==> src/rtl/mux_rr_arbiter.sv <==
// Round-robin arbiter around a 4:1 one-bit mux: picks an owner, drives the select, gates out with valid.
// Define MUX_ARB_TIMEOUT_EN to force-release a grant after MAX_BEATS consecutive cycles.
module mux_rr_arbiter #(
  parameter int MAX_BEATS = 4
) (
  input  logic       clk,
  input  logic       rst,
  input  logic [3:0] req,
  input  logic [3:0] x,
  output logic [1:0] a,
  output logic [3:0] gnt,
  output logic       valid,
  output logic       out
);
  localparam int CNT_W = $clog2(MAX_BEATS + 1);
  localparam logic [CNT_W-1:0] CNT_LAST = CNT_W'(MAX_BEATS - 1);
  localparam logic [0:0] S_IDLE  = 1'b0;
  localparam logic [0:0] S_GRANT = 1'b1;

  logic [0:0]       r_state;
  logic [3:0]       r_gnt;
  logic [1:0]       r_a;
  logic             r_valid;
  logic [CNT_W-1:0] r_cnt;
  logic [1:0]       r_ptr;

  logic [3:0] w_excl;
  logic [3:0] w_cand;
  logic [1:0] w_pick;
  logic       w_pick_vld;
  logic       w_tmo;
  logic       w_release;

  // Excluding the current owner only matters on a timeout (on a req drop its bit is already 0);
  // if it is the sole requester it falls back in and is re-granted.
  assign w_excl = req & ~r_gnt;
  assign w_cand = (|w_excl) ? w_excl : req;

  always_comb begin
    w_pick     = r_ptr;
    w_pick_vld = 1'b0;
    for (int j = 3; j >= 0; j--) begin
      if (w_cand[r_ptr + 2'(j)]) begin
        w_pick     = r_ptr + 2'(j);
        w_pick_vld = 1'b1;
      end
    end
  end

`ifdef MUX_ARB_TIMEOUT_EN
  assign w_tmo = (r_cnt == CNT_LAST);
`else
  assign w_tmo = 1'b0;
`endif

  assign w_release = ~req[r_a] | w_tmo;

  always_ff @(posedge clk) begin
    if (rst) begin
      r_state <= S_IDLE;
      r_gnt   <= '0;
      r_a     <= '0;
      r_valid <= 1'b0;
      r_cnt   <= '0;
      r_ptr   <= '0;
    end else begin
      case (r_state)
        S_IDLE: begin
          if (w_pick_vld) begin
            r_state <= S_GRANT;
            r_gnt   <= 4'b0001 << w_pick;
            r_a     <= w_pick;
            r_valid <= 1'b1;
            r_cnt   <= '0;
            r_ptr   <= w_pick + 2'd1;
          end
        end
        S_GRANT: begin
          if (w_release) begin
            if (w_pick_vld) begin
              r_gnt   <= 4'b0001 << w_pick;
              r_a     <= w_pick;
              r_cnt   <= '0;
              r_ptr   <= w_pick + 2'd1;
            end else begin
              r_state <= S_IDLE;
              r_gnt   <= '0;
              r_valid <= 1'b0;
            end
          end else if (r_cnt != CNT_LAST) begin
            r_cnt <= r_cnt + CNT_W'(1);
          end
        end
        default: r_state <= S_IDLE;
      endcase
    end
  end

  assign a     = r_a;
  assign gnt   = r_gnt;
  assign valid = r_valid;
  assign out   = r_valid & x[r_a];
endmodule

==> config.mk <==
export PLATFORM = ihp-sg13g2
export DESIGN_NAME = mux_rr_arbiter
export DESIGN_NICKNAME = d
export VERILOG_FILES = /design/src/rtl/mux_rr_arbiter.sv
export SDC_FILE = /design/constraint.sdc
export NUM_CORES = 1
export LEC_CHECK = 0
export ABC_AREA = 1
export BUFFER_PORTS_ARGS = -buffer_cell sg13g2_buf_2
export CORE_AREA = 20 20 83 86
export CTS_CLUSTER_SIZE = 5
export DETAILED_ROUTE_END_ITERATION = 8
export DIE_AREA = 0 0 103 106
export GPL_TIMING_DRIVEN = 0
export PLACE_DENSITY = 0.6
export SLEW_MARGIN = 40
export SYNTH_ARGS = -nofsm -noshare
export SYNTH_HDL_FRONTEND = slang
export SYNTH_SLANG_ARGS = --single-unit
==> constraint.sdc <==
create_clock -name clk -period 1.7 [get_ports clk]
set_clock_uncertainty 0.05 [all_clocks]
set_input_delay 0.34 -clock clk [delete_from_list [all_inputs] [get_ports clk]]
set_output_delay 0.34 -clock clk [all_outputs]
set_load 0.03 [all_outputs]
==> qor_table.md, run 1 <==
| Quantity | Reported |
| --- | --- |
| Placed Cells incl. Taps | 153 |
| Synth-to-layout area growth | 15.9% |
| Core area | 3770 µm² |
| Length of the first detailed-routing pass in iterations | 4 |
| Portion of the post-synthesis area used by sequential elements | 31.7% |
| Number of hold-repair buffers added at the cts stage | 0 |
| Capturing element type of the critical path | flop |
| Yosys Warn Count | 1 |
| Post-synthesis instance total | 127 |
| Crit path DAT | 1.50 ns |
| Number of buffers inserted to repair setup after CTS | 0 |
| Buf+Inv Stages, Crit Path | 2 |
| Sort of element at the start of the critical path | primary input |
| Cell at the root of the clock tree | buf_2 |
| Final wirelength | 2900 µm |
| Die Footprint | 10,900 µm² |
| Initial core utilization | 41.0% |
| Relative slew slack | 90.7% |
| Final worst path period share | 89.0% |
| Reg-to-reg startpoint | gnt[1] |
| Core Rows | 16 |
| Slew at the pin with the worst max-slew slack | 0.233 ns |
| Worst stage delay on the critical path | 0.17 ns |
| Clock tree from TritonCTS | done |
| Register-to-Register Path Depth | 12 |
| Reg-to-reg critical path endpoint | a[0] |
| Clock latency on the worst-skew pair | 0.16 ns |
| Total power | 1.29 mW |
| Count of unique library cells instantiated by Yosys | 21 |
| Setup Crit Path Kind | primary input to flop |
| Final max-slew violation count | 0 |
| Fin area | 1790 µm² |
| Leading cell types in the layout, fill and taps excluded | nand3_1 (20), buf_2 (20), nand2_1 (19), inv_1 (14), nand2_2 (12) |
| HPWL reported at the end of detailed placement | 2480 µm |
| Number of failing setup endpoints in the final timing report | 0 |
| Flip-flop and latch count after synthesis | 10 |
| Kind of path behind the tightest hold check | flop to flop |
| Minimum clock period | 1.51 ns |
| Area of the mapped netlist | 1550 µm² |
| Max-cap violations | 0 |
| Cell Pwr Density | 720 nW/µm² |
| Die Span X | 103 µm |
| Post-detailed-route wirelength per cell | 18.6 µm |
| Critical path's top delay family | simple AND/OR/NAND/NOR gates |
| Ant. Diodes | 0 |
| Clock transition at the registers of the reported paths | 0.06 ns |
| Antenna violations before repair | 0 |
| RSZ-0062 raised after global routing | no |
| Total Routing Usage GR | 4.04% |
| Wire length of the first global-routing pass | 4890 µm |
| Number of instances on the worst hold path | 2 |
| Via count of the first global-routing pass | 845 |
| Placed instance area | 1770 µm² |
| Number of clock buffers inserted by TritonCTS | 3 |
| Port Buffer Count | 17 |
| Minimum setup slack in the final design | 0.186 ns |
| Global placer's final weighted congestion | 0.493 |
| Worst min-delay path startpoint | a[1] |
| CP required | 1.69 ns |
| Total overflow reported by the global router | 0 |
| CP max stage cell | nand3_1 |
| CP Launch Point | req[1] |
| Setup WS pre-CTS | 0.00580 ns |
| WHS Endpoint | a[1] |
| Tapcells inserted | 0 |
| Via/cell ratio | 5.05 |
| Metal2 usage in global routing | 11.2% |
| R2r setup slk | 0.21 ns |
| Metal3 usage | 5.76% |
| Maximum level of the CTS H-tree | 1 |
| Max-fanout violation count | 0 |
| Num ports | 18 |
| Final setup TNS | 0 ns |
| DIE HEIGHT | 106 µm |
| Layer carrying the most global-route usage | Metal2 |
| Utilization after layout | 47.5% |
| Run status | completed |
| Largest fanout on the critical path | 4 |
| Layout cell share with drive strength beyond 1 | 32.7% |
| Hold Worst Slack | 0.289 ns |
| Sink count of the clock tree | 10 |
| Final Non-Filler Cells | 156 |
| Top cell by count, worst path | nand3_1 |
| Leakage | 128 nW |
| Total number of vias | 788 |
| Clock Tree Buf Depth | 2 |
| Average footprint of a synthesized cell | 12.2 µm² |
| Final count of hold timing violations | 0 |
| 1st-iter DRT viols | 31 |
| Critical path, cell by cell | buf_2 > inv_4 > nor2_2 > nor2_2 > nand3_1 > nand3_1 > nand3_1 > nand2_2 > nor2b_2 > nand3_1 > nand2_2 > nor2_2 > a21oi_1 > nor2_1 |
| Number of routed nets with antenna violations | 0 |
| Maximum number of pins on one net before global-route repair | 9 |
| Fmax | 661 MHz |
| Number of nets at the end of the flow | 168 |
| Count of cells resized by post-cts repair | 0 |
| Residual DRC count | 0 |
| Metal4 layer usage reported by global route | 0% |
| Worst IR drop on VDD | 17,600 µV |
## synthesized netlist by cell type (all sizes together)
master  count  area (µm²)
o21ai       6        54.4
nor2       17         156
xnor2       1        14.5
inv        19         116
nor2b       4        43.5
nand2      31         269
tiehi       1        7.26
dfrbpq     10         490
nand2b      2        18.1
and2        1        9.07
a21oi      12         114
nand3      20         181
buf         1        45.4
nor3        1        16.3
nand3b      1        12.7
## how the worst max path moves through the flow
stage | endpoint | slack, ns | cells past startpoint
3_3_place_gp | gnt[3] | 0.06 | 14
5_1_grt | r_ptr[1] | 0.009 | 12
6_report | a[0] | 0.19 | 14
2_1_floorplan | r_ptr[1] | 0.28 | 14
4_1_cts | a[0] | 0.18 | 14
3_5_place_dp | a[0] | 0.006 | 14
## registers in the layout, summed over array words and instances (netlist names)
signal,cells
gnt,4
valid,1
r_state,1
r_ptr,2
a,2
## area by class of cell
| class | count | area [µm²] |
|---|---|---|
| Buffer | 1 | 45.4 |
| Clock buffer | 3 | 27.2 |
| Fill cell | 257 | 1980 |
| Inverter | 19 | 116 |
| Multi-Input combinational cell | 96 | 889 |
| Sequential cell | 10 | 490 |
| Tie cell | 10 | 72.6 |
| Timing Repair Buffer | 17 | 154 |
## power breakdown
part / switching (mW) / internal [mW] / total (mW)
Sequential: 0.0521 / 0.427 / 0.479
Combinational: 0.446 / 0.284 / 0.731
Clock: 0.0468 / 0.0351 / 0.0820
## metal layers
metal	vias to the layer above	wire length (µm)
Metal1	462	-
Metal2	322	1720
Metal3	4	1180
Metal4	0	7
Metal5	-	0
## worst register-to-register path, stage by stage, from the launching register on
cell	delay (ns)
dfrbpq_1	0.23
nor2_2	0.06
nor2_2	0.09
nand3_1	0.16
nand3_1	0.11
nand3_1	0.17
nand2_2	0.08
nor2b_2	0.04
nand3_1	0.05
nand2_2	0.10
nor2_2	0.11
a21oi_1	0.06
nor2_1	0.06
## cell families (layout without fill, tap and decap cells)
family,count (synthesis),in the layout,share of synthesized area (%)
AO/OA/AOI/OAI,18,18,10.9
XOR/XNOR,1,1,0.938
buffers and inverters,20,40,10.4
flip-flops,10,10,31.7
other,1,10,0.469
AND/OR/NAND/NOR,77,77,45.6
(Power assumes the default switching activity.)
==> inputs of run 2 (changes only) <==
--- a/config.mk
+++ b/config.mk
@@ -7,10 +7,10 @@
 export LEC_CHECK = 0
 export ABC_AREA = 1
 export BUFFER_PORTS_ARGS = -buffer_cell sg13g2_buf_2
-export CORE_AREA = 20 20 83 86
+export CORE_AREA = 18 18 81 84
 export CTS_CLUSTER_SIZE = 5
 export DETAILED_ROUTE_END_ITERATION = 8
-export DIE_AREA = 0 0 103 106
+export DIE_AREA = 0 0 99 102
 export GPL_TIMING_DRIVEN = 0
 export PLACE_DENSITY = 0.6
 export SLEW_MARGIN = 40
==> qor_table.md, run 2 (synthesized netlist as in run 1, its figures left out) <==
| Quantity | Reported | Delta |
| --- | --- | --- |
| Final wirelength | 2930 µm | was 2900 µm |
| Clock transition at the registers of the reported paths | 0.06 ns | about the same |
| Worst IR drop on VDD | 9090 µV | was 17,600 µV |
| Clock Tree Buf Depth | 2 | unchanged |
| Sort of element at the start of the critical path | primary input | unchanged |
| Slew at the pin with the worst max-slew slack | 0.201 ns | was 0.233 ns |
| Num ports | 18 | unchanged |
| Number of buffers inserted to repair setup after CTS | 0 | unchanged |
| Maximum level of the CTS H-tree | 1 | unchanged |
| Max-cap violations | 0 | unchanged |
| Cell Pwr Density | 723 nW/µm² | was 720 nW/µm² |
| Residual DRC count | 0 | unchanged |
| Number of failing setup endpoints in the final timing report | 0 | unchanged |
| RSZ-0062 raised after global routing | no | unchanged |
| Ant. Diodes | 0 | unchanged |
| Wire length of the first global-routing pass | 5050 µm | was 4890 µm |
| Final count of hold timing violations | 0 | unchanged |
| Number of clock buffers inserted by TritonCTS | 3 | unchanged |
| Max-fanout violation count | 0 | unchanged |
| Port Buffer Count | 17 | unchanged |
| Kind of path behind the tightest hold check | flop to flop | unchanged |
| Total overflow reported by the global router | 0 | unchanged |
| Count of cells resized by post-cts repair | 0 | unchanged |
| Clock latency on the worst-skew pair | 0.16 ns | about the same |
| Synth-to-layout area growth | 15.9% | unchanged |
| Max FFs per register | 4 | unchanged |
| Initial core utilization | 38.6% | was 41.0% |
| Fmax | 661 MHz | about the same |
| HPWL reported at the end of detailed placement | 2440 µm | was 2480 µm |
| Placed Cells incl. Taps | 153 | unchanged |
| Leading cell types in the layout, fill and taps excluded | nand3_1 (20), buf_2 (20), nand2_1 (19), inv_1 (14), nand2_2 (12) | unchanged |
| Run status | completed | unchanged |
| Layout filler cell count | 261 | was 257 |
| Number of hold-repair buffers added at the cts stage | 0 | unchanged |
| Sink count of the clock tree | 10 | unchanged |
| Largest fanout on the critical path | 4 | unchanged |
| Via/cell ratio | 5.44 | was 5.05 |
| Final setup TNS | 0 ns | unchanged |
| Final max-slew violation count | 0 | unchanged |
| Number of routed nets with antenna violations | 0 | unchanged |
| Crit path DAT | 1.51 ns | was 1.50 ns |
| Length of the first detailed-routing pass in iterations | 4 | unchanged |
| CP required | 1.70 ns | was 1.69 ns |
| Setup Crit Path Kind | primary input to flop | unchanged |
| Minimum setup slack in the final design | 0.188 ns | was 0.186 ns |
| Number of nets at the end of the flow | 168 | unchanged |
| Core area | 4010 µm² | was 3770 µm² |
| Setup WS pre-CTS | 0.0132 ns | was 0.00580 ns |
| Final Non-Filler Cells | 156 | unchanged |
| Tapcells inserted | 0 | unchanged |
| Relative slew slack | 92.0% | was 90.7% |
| Via count of the first global-routing pass | 898 | was 845 |
| Antenna violations before repair | 0 | unchanged |
| Minimum clock period | 1.51 ns | about the same |
| Metal2 usage in global routing | 11.7% | was 11.2% |
| Total number of vias | 849 | was 788 |
| DIE HEIGHT | 102 µm | was 106 µm |
| 1st-iter DRT viols | 42 | was 31 |
| Capturing element type of the critical path | flop | unchanged |
| Maximum number of pins on one net before global-route repair | 9 | unchanged |
| Post-detailed-route wirelength per cell | 18.8 µm | was 18.6 µm |
| Die Footprint | 10,100 µm² | was 10,900 µm² |
| Layout cell share with drive strength beyond 1 | 32.7% | unchanged |
| Total Routing Usage GR | 4.51% | was 4.04% |
| Global placer's final weighted congestion | 0.460 | was 0.493 |
| Metal4 layer usage reported by global route | 0% | unchanged |
| Core Rows | 17 | was 16 |
| Metal3 usage | 6.80% | was 5.76% |
| Die Span X | 99 µm | was 103 µm |
| Layer carrying the most global-route usage | Metal2 | unchanged |
| Clock tree from TritonCTS | done | unchanged |
| Final worst path period share | 89.0% | about the same |
| Leakage | 145 nW | was 128 nW |
| Cell at the root of the clock tree | buf_2 | unchanged |
## run 2: cell counts in the layout (fill, tap and decap cells not counted)
Identical to the previous run, type by type.
## run 2: where the power goes
group	switching, mW	internal, mW	total, mW
clock network	0.0474	0.0351	0.0826
logic	0.452	0.285	0.737
registers	0.0512	0.427	0.478
## run 2: final timing paths
kind	start	end	slack, ns	depth (start not counted)
worst max-delay path	req[3]	gnt[3]	0.19	14
worst min-delay path	a[1]	a[1]	0.29	2
worst max register to register	gnt[3]	gnt[3]	0.22	12
worst min register to register	a[1]	a[1]	0.29	2
## run 2: routing by layer
metal | up-vias | wire (µm)
Metal1 | 460 | -
Metal2 | 362 | 1570
Metal3 | 27 | 1270
Metal4 | 0 | 94
Metal5 | - | 0
## run 2: through the flow
| stage | utilization [%] | hold slack, ns | area [µm²] | total power, mW |
|---|---|---|---|---|
| after floorplan | - | 0.275 | 1610 | 1.05 |
| after detailed placement | 44.1 | 0.275 | 1770 | 1.22 |
| after global routing | 44.8 | 0.294 | 1790 | 1.41 |
| after CTS | 44.8 | 0.292 | 1790 | 1.31 |
| final | 44.8 | 0.289 | 1790 | 1.30 |
| after global placement | 44.1 | 0.274 | 1770 | 1.21 |
## run 2: cell type report
cell class | instances | area, µm² | share of cell area (%)
buffer | 1 | 45.4 | 2.53
clock buffer | 3 | 27.2 | 1.52
inverter | 19 | 116 | 6.47
multi-input combinational | 96 | 889 | 49.5
sequential | 10 | 490 | 27.3
tie | 10 | 72.6 | 4.04
timing repair buffer | 17 | 154 | 8.59
## run 2: worst max-delay path, stage by stage
cell and delay, ns:
buf_2 0.07, inv_2 0.03, nor2_2 0.04, nor2_2 0.10
nand3_1 0.14, nand3_1 0.11, nand3_1 0.18, nand2_2 0.08
nor2b_2 0.04, nand3_1 0.05, nand2_2 0.09, nor2_2 0.11
nand2_2 0.06, a21oi_2 0.06
==> inputs of run 3 (changes only) <==
--- a/config.mk
+++ b/config.mk
@@ -13,6 +13,7 @@
 export DIE_AREA = 0 0 99 102
 export GPL_TIMING_DRIVEN = 0
 export PLACE_DENSITY = 0.6
+export SETUP_SLACK_MARGIN = 0.3
 export SLEW_MARGIN = 40
 export SYNTH_ARGS = -nofsm -noshare
 export SYNTH_HDL_FRONTEND = slang
==> qor_table.md, run 3 (synthesized netlist as in run 1, its figures left out) <==
| Quantity | Reported | Delta |
| --- | --- | --- |
| Cell at the root of the clock tree | buf_2 | unchanged |
| Total Routing Usage GR | 4.61% | was 4.51% |
| Power dissipated by switching net loads | 0.631 mW | was 0.551 mW |
| Internal power contribution | 0.868 mW | was 0.746 mW |
| Final worst path period share | 87.6% | was 89.0% |
| Via/cell ratio | 5.03 | was 5.44 |
| Fmax | 672 MHz | was 661 MHz |
| Max-fanout violation count | 0 | unchanged |
| Minimum clock period | 1.49 ns | was 1.51 ns |
| Total overflow reported by the global router | 0 | unchanged |
| Maximum level of the CTS H-tree | 1 | unchanged |
| Number of clock buffers inserted by TritonCTS | 3 | unchanged |
| Relative slew slack | 93.7% | was 92.0% |
| Num ports | 18 | unchanged |
| Clock transition at the registers of the reported paths | 0.06 ns | about the same |
| Reg-to-reg startpoint | gnt[1] | was gnt[3] |
| Final setup TNS | 0 ns | unchanged |
| Final Non-Filler Cells | 186 | was 156 |
| Tapcells inserted | 0 | unchanged |
| Sequential group share of total power | 32.2% | was 36.8% |
| Cell Pwr Density | 682 nW/µm² | was 723 nW/µm² |
| Initial core utilization | 38.6% | unchanged |
| Crit path DAT | 1.48 ns | was 1.51 ns |
| Largest fanout on the critical path | 4 | unchanged |
| Leakage | 127 nW | was 145 nW |
| Run status | completed | unchanged |
| RSZ-0062 raised after global routing | yes | was no |
| Via count of the first global-routing pass | 913 | was 898 |
| Core area | 4010 µm² | unchanged |
| Clock latency on the worst-skew pair | 0.16 ns | about the same |
| Die Span X | 99 µm | unchanged |
| Worst IR drop on VDD | 7560 µV | was 9090 µV |
| Relative contribution of combinational cells to total power | 62.1% | was 56.8% |
| Residual DRC count | 0 | unchanged |
| Switching share of power | 42.1% | was 42.5% |
| Ant. Diodes | 0 | unchanged |
| Clock Tree Buf Depth | 2 | unchanged |
| 1st-iter DRT viols | 39 | was 42 |
| Sort of element at the start of the critical path | primary input | unchanged |
| Placed Cells incl. Taps | 153 | unchanged |
| Layout cell share with drive strength beyond 1 | 37.6% | was 32.7% |
| Final wirelength | 3230 µm | was 2930 µm |
| Length of the first detailed-routing pass in iterations | 4 | unchanged |
| Worst min-delay path startpoint | gnt[2] | was a[1] |
| CP required | 1.69 ns | was 1.70 ns |
| Core Rows | 17 | unchanged |
| Part of the total power dissipated in the clock network | 5.7% | was 6.4% |
| HPWL reported at the end of detailed placement | 2390 µm | was 2440 µm |
| Total number of vias | 936 | was 849 |
| DIE HEIGHT | 102 µm | unchanged |
| Layout filler cell count | 244 | was 261 |
| Sink count of the clock tree | 10 | unchanged |
| Antenna violations before repair | 0 | unchanged |
| Number of nets at the end of the flow | 198 | was 168 |
| Kind of path behind the tightest hold check | flop to flop | unchanged |
| Max-cap violations | 0 | unchanged |
| Maximum number of pins on one net before global-route repair | 9 | unchanged |
| Clock tree from TritonCTS | done | unchanged |
| CP Launch Point | req[1] | was req[3] |
| Utilization after layout | 54.8% | was 44.8% |
| Final count of hold timing violations | 0 | unchanged |
| Capturing element type of the critical path | flop | unchanged |
| Most common cell after layout, fill and taps aside | buf_1 |  |
| Number of routed nets with antenna violations | 0 | unchanged |
| Max FFs per register | 4 | unchanged |
| Hold Worst Slack | 0.277 ns | was 0.289 ns |
| Number of failing setup endpoints in the final timing report | 0 | unchanged |
| Slew at the pin with the worst max-slew slack | 0.157 ns | was 0.201 ns |
| Global placer's final weighted congestion | 0.460 | about the same |
| Die Footprint | 10,100 µm² | unchanged |
| Wire length of the first global-routing pass | 5190 µm | was 5050 µm |
| Final max-slew violation count | 0 | unchanged |
| Post-detailed-route wirelength per cell | 17.4 µm | was 18.8 µm |
| Synth-to-layout area growth | 42.0% | was 15.9% |
| Port Buffer Count | 17 | unchanged |
| Setup Crit Path Kind | primary input to flop | unchanged |
| Leading cell types in the layout, fill and taps excluded | buf_1 (27), nand3_1 (20), buf_2 (19), nand2_2 (17) | was nand3_1 (20), buf_2 (20), nand2_1 (19), inv_1 (14), nand2_2 (12) |
-- run 3: worst paths after layout --
kind | endpoint | slack, ns | depth (start not counted)
max reg2reg | gnt[3] | 0.24 | 15
min | gnt[2] | 0.28 | 2
max | gnt[3] | 0.21 | 17
min reg2reg | gnt[2] | 0.28 | 2
-- run 3: power by group through the flow --
stage,clock (mW),combinational [mW],sequential [mW]
finish,0.0858,0.931,0.482
global route,0.0972,1.02,0.490
CTS,0.0870,0.835,0.480
detailed placement,0,0.740,0.484
global placement,0,0.729,0.484
floorplan,0,0.533,0.521
-- run 3: per-layer routing --
layer | part of all wire (%) | wire length (µm) | global-route usage, % | vias up
Metal5 | 0 | 0 | 0 | -
Metal1 | - | - | - | 519
Metal2 | 59 | 1910 | 12.3 | 406
Metal3 | 40 | 1290 | 6.69 | 11
Metal4 | 1.2 | 38 | 0 | 0
-- run 3: through the flow --
stage | setup slack [ns] | power (mW) | area [µm²]
2_1_floorplan | 0.286 | 1.05 | 1620
3_3_place_gp | 0.0349 | 1.21 | 1770
3_5_place_dp | 0.0154 | 1.22 | 1770
4_1_cts | 0.265 | 1.40 | 2050
5_1_grt | 0.101 | 1.61 | 2200
6_report | 0.211 | 1.50 | 2200
-- run 3: area by class of cell --
cell class,instances,area (µm²),area share [%]
multi-input combinational,96,934,42.5
sequential,10,497,22.6
timing repair buffer,47,479,21.8
inverter,19,142,6.44
tie,10,72.6,3.30
buffer,1,45.4,2.06
clock buffer,3,27.2,1.24
-- run 3: worst max-delay path, cell delays in order --
cell	delay, ns
buf_16	0.06
inv_8	0.02
nor2_2	0.03
nor2_2	0.10
buf_1	0.09
nand3_1	0.10
nand3_1	0.07
nand2_2	0.08
nor2b_2	0.08
nor2_1	0.06
nand2_2	0.04
nand2_2	0.05
nand2_2	0.03
nand2_2	0.09
nor2_2	0.11
nand2_2	0.07
a21oi_2	0.06
-- run 3: what timing repair did --
item / in CTS / in global routing
pin swaps: 15 / 16
gates resized for setup: 18 / 11
hold buffers: 0 / 0
setup buffers: 14 / 16
setup endpoints to repair: 8 / 8
